==> src/rtl/ip_tx.sv <==
`default_nettype none
// ============================================================================
// Module   : ip_tx
// Purpose  : IPv4 transmit stage. Prepends a 20-byte IPv4 header (with header
//            checksum) to a UDP segment stream and re-aligns the payload by
//            4 bytes on the 64-bit bus before handing it to the MAC/ARP stage.
// Revision : 1.0 - initial release
// ============================================================================
module ip_tx #(
  parameter logic [31:0] P_SRC_IP = 32'hC0A86463,
  parameter logic [31:0] P_DST_IP = 32'hC0A86464,
  parameter logic [7:0]  P_TTL    = 8'd64
) (
  input  logic        i_clk,
  input  logic        i_rst,
  input  logic [31:0] i_dymanic_src_ip,
  input  logic        i_dymanic_src_valid,
  input  logic [31:0] i_dymanic_dst_ip,
  input  logic        i_dymanic_dst_valid,
  input  logic [63:0] s_axis_udp_data,
  input  logic [55:0] s_axis_udp_user,
  input  logic [7:0]  s_axis_udp_keep,
  input  logic        s_axis_udp_last,
  input  logic        s_axis_udp_valid,
  output logic        s_axis_udp_ready,
  output logic [63:0] m_axis_mac_data,
  output logic [31:0] m_axis_mac_user,
  output logic [7:0]  m_axis_mac_keep,
  output logic        m_axis_mac_last,
  output logic        m_axis_mac_valid,
  input  logic        m_axis_mac_ready
);

  localparam logic [15:0] c_VER_IHL_TOS = 16'h4500;
  localparam logic [15:0] c_ETHERTYPE   = 16'h0800;
  localparam logic [15:0] c_HDR_BYTES   = 16'd20;

  typedef enum logic [2:0] {
    S_IDLE = 3'd0,
    S_CSUM = 3'd1,
    S_HDR0 = 3'd2,
    S_HDR1 = 3'd3,
    S_DATA = 3'd4,
    S_TAIL = 3'd5
  } state_t;

  state_t      r_state;

  // Live addresses (software-updatable) and the per-packet snapshot.
  logic [31:0] r_src_ip;
  logic [31:0] r_dst_ip;
  logic [31:0] r_pkt_src;
  logic [31:0] r_pkt_dst;
  logic [55:0] r_pkt_user;

  logic [15:0] r_csum;
  logic [15:0] r_total_len;

  // Low half of the previous beat, waiting to become the high half of the
  // next output word. Seeded with the destination IP so the first payload
  // word naturally finishes the header.
  logic [31:0] r_hold_data;
  logic [3:0]  r_hold_keep;

  logic [63:0] r_m_data;
  logic [31:0] r_m_user;
  logic [7:0]  r_m_keep;
  logic        r_m_last;
  logic        r_m_valid;

  logic [15:0] w_len;
  logic [2:0]  w_flag;
  logic [7:0]  w_proto;
  logic [12:0] w_offset;
  logic [15:0] w_id;
  logic [15:0] w_total_len;
  logic [19:0] w_sum;
  logic [16:0] w_fold1;
  logic [15:0] w_fold2;
  logic [15:0] w_csum;
  logic        w_load;
  logic        w_wait_last;
  logic        w_s_ready;
  logic        w_accept;
  logic [63:0] w_beat_data;
  logic [7:0]  w_beat_keep;

  assign w_len    = r_pkt_user[55:40];
  assign w_flag   = r_pkt_user[39:37];
  assign w_proto  = r_pkt_user[36:29];
  assign w_offset = r_pkt_user[28:16];
  assign w_id     = r_pkt_user[15:0];

  assign w_total_len = w_len + c_HDR_BYTES;

  // One's-complement header sum with the checksum field taken as zero.
  assign w_sum = {4'h0, c_VER_IHL_TOS}
               + {4'h0, w_total_len}
               + {4'h0, w_id}
               + {4'h0, w_flag, w_offset}
               + {4'h0, P_TTL, w_proto}
               + {4'h0, r_pkt_src[31:16]}
               + {4'h0, r_pkt_src[15:0]}
               + {4'h0, r_pkt_dst[31:16]}
               + {4'h0, r_pkt_dst[15:0]};
  assign w_fold1 = {1'b0, w_sum[15:0]} + {13'h0, w_sum[19:16]};
  assign w_fold2 = w_fold1[15:0] + {15'h0, w_fold1[16]};
  assign w_csum  = ~w_fold2;

  // Output register may take a new word when it is empty or being drained.
  assign w_load      = !r_m_valid || m_axis_mac_ready;
  // A final word is sitting in the output register; no more input this packet.
  assign w_wait_last = r_m_valid && r_m_last;
  // The first payload beat is taken as soon as W1 drains so there is no bubble.
  assign w_s_ready   = ((r_state == S_HDR1) || ((r_state == S_DATA) && !w_wait_last)) && w_load;
  assign w_accept    = s_axis_udp_valid && w_s_ready;

  assign w_beat_data = {r_hold_data, s_axis_udp_data[63:32]};
  assign w_beat_keep = {r_hold_keep, s_axis_udp_keep[7:4]};

  // Dynamic address registers, writable at any time.
  always_ff @(posedge i_clk or posedge i_rst) begin
    if (i_rst) begin
      r_src_ip <= P_SRC_IP;
      r_dst_ip <= P_DST_IP;
    end else begin
      if (i_dymanic_src_valid) r_src_ip <= i_dymanic_src_ip;
      if (i_dymanic_dst_valid) r_dst_ip <= i_dymanic_dst_ip;
    end
  end

  // Packet FSM with registered output stage.
  always_ff @(posedge i_clk or posedge i_rst) begin
    if (i_rst) begin
      r_state     <= S_IDLE;
      r_pkt_src   <= P_SRC_IP;
      r_pkt_dst   <= P_DST_IP;
      r_pkt_user  <= 56'h0;
      r_csum      <= 16'h0;
      r_total_len <= 16'h0;
      r_hold_data <= 32'h0;
      r_hold_keep <= 4'h0;
      r_m_data    <= 64'h0;
      r_m_user    <= 32'h0;
      r_m_keep    <= 8'h00;
      r_m_last    <= 1'b0;
      r_m_valid   <= 1'b0;
    end else begin
      case (r_state)
        S_IDLE: begin
          if (s_axis_udp_valid) begin
            r_pkt_user <= s_axis_udp_user;
            r_pkt_src  <= r_src_ip;
            r_pkt_dst  <= r_dst_ip;
            r_state    <= S_CSUM;
          end
        end

        // Output register is always empty here, so W0 (which needs no
        // checksum) is loaded in the same cycle the checksum is computed.
        S_CSUM: begin
          r_csum      <= w_csum;
          r_total_len <= w_total_len;
          r_hold_data <= r_pkt_dst;
          r_hold_keep <= 4'hF;
          r_m_data    <= {c_VER_IHL_TOS, w_total_len, w_id, w_flag, w_offset};
          r_m_user    <= {w_total_len, c_ETHERTYPE};
          r_m_keep    <= 8'hFF;
          r_m_last    <= 1'b0;
          r_m_valid   <= 1'b1;
          r_state     <= S_HDR0;
        end

        S_HDR0: begin
          if (w_load) begin
            r_m_data  <= {P_TTL, w_proto, r_csum, r_pkt_src};
            r_m_keep  <= 8'hFF;
            r_m_valid <= 1'b1;
            r_state   <= S_HDR1;
          end
        end

        S_HDR1, S_DATA: begin
          if (w_wait_last) begin
            if (m_axis_mac_ready) begin
              r_m_valid <= 1'b0;
              r_m_last  <= 1'b0;
              r_state   <= S_IDLE;
            end
          end else if (w_accept) begin
            r_m_data    <= w_beat_data;
            r_m_keep    <= w_beat_keep;
            r_m_valid   <= 1'b1;
            r_hold_data <= s_axis_udp_data[31:0];
            r_hold_keep <= s_axis_udp_keep[3:0];
            if (s_axis_udp_last && !s_axis_udp_keep[3]) begin
              r_m_last <= 1'b1;
              r_state  <= S_DATA;
            end else if (s_axis_udp_last) begin
              r_m_last <= 1'b0;
              r_state  <= S_TAIL;
            end else begin
              r_m_last <= 1'b0;
              r_state  <= S_DATA;
            end
          end else if (w_load) begin
            r_m_valid <= 1'b0;
            r_m_last  <= 1'b0;
            r_state   <= S_DATA;
          end
        end

        // Flush the held low half once, then wait for it to be accepted.
        S_TAIL: begin
          if (r_m_last) begin
            if (m_axis_mac_ready) begin
              r_m_valid <= 1'b0;
              r_m_last  <= 1'b0;
              r_state   <= S_IDLE;
            end
          end else if (w_load) begin
            r_m_data  <= {r_hold_data, 32'h0};
            r_m_keep  <= {r_hold_keep, 4'h0};
            r_m_last  <= 1'b1;
            r_m_valid <= 1'b1;
          end
        end

        default: begin
          r_state <= S_IDLE;
        end
      endcase
    end
  end

  assign s_axis_udp_ready = w_s_ready;
  assign m_axis_mac_data  = r_m_data;
  assign m_axis_mac_user  = r_m_user;
  assign m_axis_mac_keep  = r_m_keep;
  assign m_axis_mac_last  = r_m_last;
  assign m_axis_mac_valid = r_m_valid;

endmodule
`default_nettype wire

==> config.mk <==
export PLATFORM = ihp-sg13g2
export DESIGN_NAME = ip_tx
export DESIGN_NICKNAME = d
export VERILOG_FILES = /design/src/rtl/ip_tx.sv
export SDC_FILE = /design/constraint.sdc
export NUM_CORES = 1
export LEC_CHECK = 0
export BUFFER_PORTS_ARGS = -buffer_cell sg13g2_buf_2
export CAP_MARGIN = 20
export CORE_MARGIN = 20
export CORE_UTILIZATION = 30
export CTS_BUF_LIST = sg13g2_buf_4 sg13g2_buf_8
export CTS_CLUSTER_DIAMETER = 60
export CTS_CLUSTER_SIZE = 6
export DETAILED_ROUTE_END_ITERATION = 6
export PLACE_DENSITY = 0.59
export SLEW_MARGIN = 20
export SYNTH_ARGS = -nofsm -noshare
export SYNTH_HDL_FRONTEND = slang
export SYNTH_SLANG_ARGS = --single-unit
==> constraint.sdc <==
create_clock -name i_clk -period 9.6 [get_ports i_clk]
set_input_delay 0.48 -clock i_clk [delete_from_list [all_inputs] [get_ports i_clk]]
set_output_delay 0.48 -clock i_clk [all_outputs]
set_load 0.03 [all_outputs]
==> qor.csv, run 1 <==
stage;metric;value;unit
status;outcome;finished with violations;
status;failing checks;fanout limit;
timing;Setup TNS Final;0;ns
cells_and_area;nets@finish;2924;
synth;Mean Syn Cell Area;15.45;µm²
synth;synthesis-stage register bit count;330;
synth;synth top area cells;dfrbpq_1 42%, mux2_1 9.0%, xnor2_1 6.2%;
clock_tree;Clock Pin Slew Worst Setup and Hold Paths;0.03;ns
worst_setup_path;Critical Path AT;4.29;ns
worst_setup_path;crit path cell chain;xor2_1 -> xor2_1 -> xnor2_1 -> nor3_1 -> nor3_1 -> or4_1 -> a221oi_1 -> nor2_1 -> o21ai_1 -> o21ai_1 -> a21oi_2 -> a21oi_2 -> a221oi_1 -> nand3_1 -> o21ai_1 -> a221oi_1 -> xnor2_1 -> o21ai_1;
clock_tree;TritonCTS Buffers;80;
clock_tree;CTS tree;done;
routing;Iter 0 DRT Violations;1009;
timing;Hold Vio Cnt, Final;0;
routing;drt wl/cell;37.07;µm
cells_and_area;n_diodes;0;
synth;yosys warns;1;
clock_tree;Resized Gates After CTS;0;
placement;IO buf count;290;
job;maxcap violations;0;
die;row count;93;
clock_tree;# clock sinks;330;
worst_setup_path;CP Launch Type;flop;
worst_setup_path;crit path max fanout;7;
timing;Worst Clk Skew;0.03644;ns
clock_tree;cts hold-fix bufs;0;
worst_setup_path;CP Depth;18;
global_routing;Overall Global Routing Usage;8.275;%
global_routing;first-pass GRT wire length;145300;µm
routing;WL final;101600;µm
synth;Most used DFF post-synth;dfrbpq_1;
worst_setup_path;WP buf/inv;0;
cells_and_area;post-route cell area;41830;µm²
timing;hold_ws;0.2569;ns
worst_setup_path;CP most frequent cell;o21ai_1;
clock_tree;worst skew pair latency;0.39;ns
cells_and_area;Layout area overhead;9.503;%
cells_and_area;register area;16170;µm²
synth;synthesized area;38200;µm²
worst_setup_path;crit-path max cell delay;0.38;ns
timing;Worst Tran Pin Value;0.5018;ns
worst_setup_path;CP endpoint;r_csum[8];
cells_and_area;most common cell after layout, fill and taps aside;dfrbpq_1;
routing;drt via density;6.607;
worst_setup_path;FF-to-FF path depth;18;
routing;Post-route DRC;0;
worst_setup_path;reg2reg start;r_pkt_user[42];
cells_and_area;final non-filler cell total;2742;
worst_setup_path;worst reg2reg endpoint;r_csum[8];
worst_setup_path;r2r setup slk;5.57;ns
clock_tree;H-tree levels;4;
cells_and_area;commonest cells after routing, fill and taps aside;330 x dfrbpq_1, 290 x buf_2, 245 x nand2_1;
placement;dpl cell area;39750;µm²
timing;final setup fails;0;
die;IO Count;306;
cells_and_area;area of the multi-input gates;19210;µm²
worst_setup_path;CP top delay family;compound AO/OA/AOI/OAI gates;
cells_and_area;number of fill cells in the layout;8214;
die;Die ar.;157500;µm²
hold_path;worst hold path type;in -> reg;
worst_setup_path;CP max-delay cell;o21ai_1;
global_routing;largest net degree at the start of global routing;17;
die;Core ar.;125400;µm²
placement;HPWL after DPL;84880;µm
synth;Mapped Cells;2473;
timing;Tmin final;4.031;ns
cells_and_area;share of layout cells above drive strength 1;14.62;%
placement;gpl congestion;0.5766;
global_routing;vias in the first global route;18503;
die;initial core utilization;30.47;%
global_routing;initial antenna violation count;1;
synth;area leader, netlist;dfrbpq_1;
hold_path;HP Start;i_dymanic_src_ip[14];
routing;First-pass DRT Iterations;5;
routing;Routed Antenna Nets;0;
synth;post-synth top area share;42.32;%
placement;Cells after DPL;2643;
worst_setup_path;WS Path Type;reg -> reg;
worst_setup_path;Critical Path Start;r_pkt_user[42];
worst_setup_path;Worst EP required;9.86;ns
die;die span in x;396.9;µm
synth;synth unique cells;40;
timing;normalized max-slew margin;79.99;%
clock_tree;Clock Tree Buf Depth;3;
routing;via count;18117;
global_routing;total gr overflow;0;
die;Die Height;396.9;µm
clock_tree;setup bufs post-CTS;0;
timing;Final period util;41.99;%
die;Tapcells;0;
clock_tree;clk root buf;buf_8;
timing;Max Slew Vio Count;0;
timing;max-fanout violation count;1;
synth;register area share after synthesis;42.32;%
timing;RSZ-0062 raised after global routing;no;
worst_setup_path;Setup crit end kind;flop;
timing;Max Clock Freq;248.1;MHz
how the worst min path moves through the flow:
stage / end / slack (ns) / cells past startpoint
after floorplan: r_csum[2] / 0.26 / 2
after detailed placement: m_axis_mac_data[26] / 0.28 / 2
after global routing: r_dst_ip[8] / 0.14 / 2
final: r_src_ip[14] / 0.26 / 2
after global placement: r_hold_data[27] / 0.27 / 2
after CTS: r_src_ip[30] / 0.20 / 2
registers in the layout, indices dropped and copies added (netlist names):
signal	flops
r_pkt_src	32
m_axis_mac_data	64
m_axis_mac_last	1
r_pkt_user	56
r_pkt_dst	32
r_src_ip	32
r_hold_data	32
r_dst_ip	32
r_hold_keep	4
m_axis_mac_keep	8
r_state	3
r_csum	16
m_axis_mac_user	17
m_axis_mac_valid	1
logic make-up (layout without fill, tap and decap cells):
group | after synthesis | in the layout | share of synthesized area [%]
xor gates and xnor gates | 202 | 202 | 7.675
buffers and inverters | 371 | 626 | 7.390
AOI/OAI and AO/OA | 615 | 615 | 16.43
DFF | 330 | 330 | 42.32
muxes | 190 | 190 | 9.029
and+or+nand+nor | 764 | 764 | 17.14
other | 1 | 15 | 0.01900
cells in the mapped netlist, drive strengths merged, types with 61 or more instances:
cell    number
dfrbpq     330
buf        325
nand2      247
a21oi      216
o21ai      213
mux2       190
xnor2      164
nor2       158
a22oi       64
nand3       63
nor3        62
a21o        61
a221oi      61
metal layers:
layer	track usage, %	routed length (µm)
Metal5	0	100
Metal3	14.90	50450
Metal4	0.01592	2321
Metal2	18.45	48770
area by class of cell:
class                           count  area share, %
Tie cell                           15         0.2602
Clock buffer                       83          4.680
Sequential cell                   330          38.64
Clock inverter                     16         0.3036
Inverter                           46         0.5985
Multi-Input combinational cell   1771          45.91
Timing Repair Buffer              481          9.602
stage by stage:
| stage | util (%) | setup slack, ns |
|---|---|---|
| 3_5_place_dp | 31.71 | 5.608 |
| 4_1_cts | 33.37 | 5.588 |
| 3_3_place_gp | 31.71 | 5.703 |
| 2_1_floorplan | - | 3.352 |
| 5_1_grt | 33.37 | 5.257 |
| 6_report | 33.37 | 5.569 |
Power of run 1 is not shown: default switching activity piles up to over one toggle a cycle in this logic, so the estimate is an artifact.
==> inputs of run 2 (changes only) <==
==> constraint.sdc (replaced) <==
create_clock -name i_clk -period 3.87 [get_ports i_clk]
set_input_delay 0.1935 -clock i_clk [delete_from_list [all_inputs] [get_ports i_clk]]
set_output_delay 0.1935 -clock i_clk [all_outputs]
set_load 0.03 [all_outputs]
==> run 2 against run 1 <==
The run still ends with fanout limit unresolved. Cell area grew 6.6%. Sequential share of layout area is 2.4 points lower. Clock skew is 0.022 ns lower. Via count up 4.6%. Critical path depth grew 4. Non-clock buffer count increased by 207. Die area is the same. Critical endpoint is now r_csum[9].
==> qor.csv, run 2 (synthesis results as in run 1) <==
stage;metric;value;unit;change
worst_setup_path;CP Launch Type;flop;;unchanged
cells_and_area;most common cell after layout, fill and taps aside;dfrbpq_1;;unchanged
worst_setup_path;WS Path Type;reg -> reg;;unchanged
routing;via count;18945;;was 18,117
global_routing;largest net degree at the start of global routing;17;;unchanged
timing;max-fanout violation count;1;;unchanged
timing;Tmin final;3.630;ns;was 4.031 ns
status;failing checks;fanout limit;;unchanged
die;Core ar.;125400;µm²;unchanged
job;maxcap violations;0;;unchanged
die;Tapcells;0;;unchanged
clock_tree;# clock sinks;330;;unchanged
timing;final setup margin;0.2397;ns;was 5.569 ns
cells_and_area;number of fill cells in the layout;8030;;was 8,214
clock_tree;clk root buf;buf_8;;unchanged
die;Die ar.;157500;µm²;unchanged
worst_setup_path;Critical Path AT;3.86;ns;was 4.29 ns
clock_tree;H-tree levels;4;;unchanged
status;outcome;finished with violations;;unchanged
worst_setup_path;crit path cell chain;a21oi_1 -> buf_2 -> buf_1 -> nand2b_1 -> xnor2_1 -> xnor2_1 -> xor2_1 -> mux2_1 -> nand4_1 -> xnor2_1 -> and4_1 -> a21oi_2 -> a21oi_2 -> a221oi_1 -> buf_2 -> and3_1 -> a221oi_1 -> buf_1 -> o21ai_1 -> buf_2 -> xnor2_1 -> o21ai_1;;was xor2_1 -> xor2_1 -> xnor2_1 -> nor3_1 -> nor3_1 -> or4_1 -> a221oi_1 -> nor2_1 -> o21ai_1 -> o21ai_1 -> a21oi_2 -> a21oi_2 -> a221oi_1 -> nand3_1 -> o21ai_1 -> a221oi_1 -> xnor2_1 -> o21ai_1
routing;First-pass DRT Iterations;5;;unchanged
timing;Max Slew Vio Count;0;;unchanged
cells_and_area;final core utilization;35.58;%;was 33.37%
placement;pre-CTS WS;0.1720;ns;was 5.608 ns
routing;drt wl/cell;36.05;µm;was 37.07 µm
routing;Post-route DRC;0;;unchanged
clock_tree;Clock Tree Buf Depth;3;;unchanged
global_routing;total gr overflow;0;;unchanged
timing;normalized max-slew margin;75.70;%;was 79.99%
routing;drt via density;6.429;;was 6.607
clock_tree;TritonCTS Buffers;78;;was 80
placement;HPWL after DPL;87610;µm;was 84,880 µm
timing;RSZ-0062 raised after global routing;yes;;was no
die;initial core utilization;30.47;%;unchanged
clock_tree;Clock Pin Slew Worst Setup and Hold Paths;0.03;ns;about the same
cells_and_area;nets@finish;3129;;was 2,924
worst_setup_path;crit-path max cell delay;0.27;ns;was 0.38 ns
timing;Worst Clk Skew;0.01485;ns;was 0.03644 ns
hold_path;worst hold path type;in -> reg;;unchanged
cells_and_area;share of layout cells above drive strength 1;14.05;%;was 14.62%
worst_setup_path;Setup crit end kind;flop;;unchanged
die;IO Count;306;;unchanged
placement;gpl congestion;0.5834;;was 0.5766
timing;final setup fails;0;;unchanged
global_routing;initial antenna violation count;1;;unchanged
worst_setup_path;CP max-delay cell;dfrbpq_1;;was o21ai_1
worst_setup_path;CP top delay family;XOR/XNOR gates;;was compound AO/OA/AOI/OAI gates
timing;Max Clock Freq;275.5;MHz;was 248.1 MHz
die;die span in x;396.9;µm;unchanged
cells_and_area;n_diodes;0;;unchanged
global_routing;Overall Global Routing Usage;8.586;%;was 8.275%
worst_setup_path;WP buf/inv;5;;was 0
die;row count;93;;unchanged
routing;Routed Antenna Nets;0;;unchanged
clock_tree;CTS tree;done;;unchanged
clock_tree;worst skew pair latency;0.37;ns;was 0.39 ns
cells_and_area;max reg flops;64;;unchanged
worst_setup_path;Worst EP required;4.10;ns;was 9.86 ns
worst_setup_path;CP most frequent cell;xnor2_1;;was o21ai_1
timing;Final period util;93.81;%;was 41.99%
worst_setup_path;crit path max fanout;8;;was 7
timing;Worst Tran Pin Value;0.6093;ns;was 0.5018 ns
cells_and_area;commonest cells after routing, fill and taps aside;330 x dfrbpq_1, 302 x buf_2, 249 x buf_1;;was 330 x dfrbpq_1, 290 x buf_2, 245 x nand2_1
placement;IO buf count;290;;unchanged
global_routing;first-pass GRT wire length;150800;µm;was 145,300 µm
die;Die Height;396.9;µm;unchanged
timing;Hold Vio Cnt, Final;0;;unchanged
global_routing;vias in the first global route;19170;;was 18,503
routing;WL final;106300;µm;was 101,600 µm
cells_and_area;Layout area overhead;16.75;%;was 9.503%
routing;Iter 0 DRT Violations;939;;was 1,009
[run 2: cell types whose count changed in the layout (fill, tap and decap cells not counted), moves of 2 or more]
cell / previous run / this run
inv_2: 7 / 5
buf_1: 191 / 249
buf_2: 290 / 302
dlygate4sd3_1: 0 / 136
[run 2: cell type report]
cell class / instances / area (µm²) / area share, %
clock buffers: 83 / 1958 / 4.389
clock inverters: 14 / 105.2 / 0.2359
inverters: 46 / 252.2 / 0.5655
multi-input cells: 1771 / 19230 / 43.11
flip-flops and latches: 330 / 16170 / 36.25
tie cells: 15 / 108.9 / 0.2441
repair buffers: 688 / 6782 / 15.21
[run 2: metal layers]
metal	vias to the layer above	GRT usage, %	wire length (µm)
Metal1	9674	-	-
Metal3	410	15.44	52620
Metal4	10	0.07430	2868
Metal2	8851	19.11	50630
Metal5	-	0	135
[run 2: final timing paths]
kind	startpoint	to	slack, ns	depth (start not counted)
max	r_pkt_user[42]	r_csum[9]	0.24	22
min	s_axis_udp_data[6]	r_hold_data[6]	0.05	3
max reg2reg	r_pkt_user[42]	r_csum[9]	0.24	22
min reg2reg	m_axis_mac_data[7]	m_axis_mac_data[7]	0.28	2
max in group asynchronous	i_rst	r_dst_ip[2]	2.54	7
min in group asynchronous	i_rst	r_pkt_user[46]	0.32	3
[run 2: timing repair]
action	4_1_cts	5_1_grt
hold buffers	116	20
hold endpoints to repair	116	20
resized for setup	0	5
endpoints found under the setup margin	0	16
setup buffers	0	29
[run 2: metrics by stage]
stage / setup TNS, ns / std cells / instance area [µm²] / hold slack [ns]
2_1_floorplan: 0 / 2487 / 38310 / 0.2614
3_3_place_gp: 0 / 2685 / 40070 / 0.2713
3_5_place_dp: 0 / 2685 / 40070 / 0.2752
4_1_cts: 0 / 2898 / 44020 / 0.0001115
5_1_grt: -0.03111 / 2947 / 44600 / 0.0004206
6_report: 0 / 2947 / 44600 / 0.04903
[run 2: worst reg2reg max path: stages, from the launching register on]
cell and delay (ns):
dfrbpq_1 0.27, a21oi_1 0.10, buf_2 0.16, buf_1 0.11, nand2b_1 0.10, xnor2_1 0.18
xnor2_1 0.20, xor2_1 0.24, mux2_1 0.16, nand4_1 0.24, xnor2_1 0.26, and4_1 0.23
a21oi_2 0.13, a21oi_2 0.16, a221oi_1 0.10, buf_2 0.11, and3_1 0.10, a221oi_1 0.13
buf_1 0.15, o21ai_1 0.08, buf_2 0.10, xnor2_1 0.10, o21ai_1 0.08
Power of run 2 is left out for the same reason.
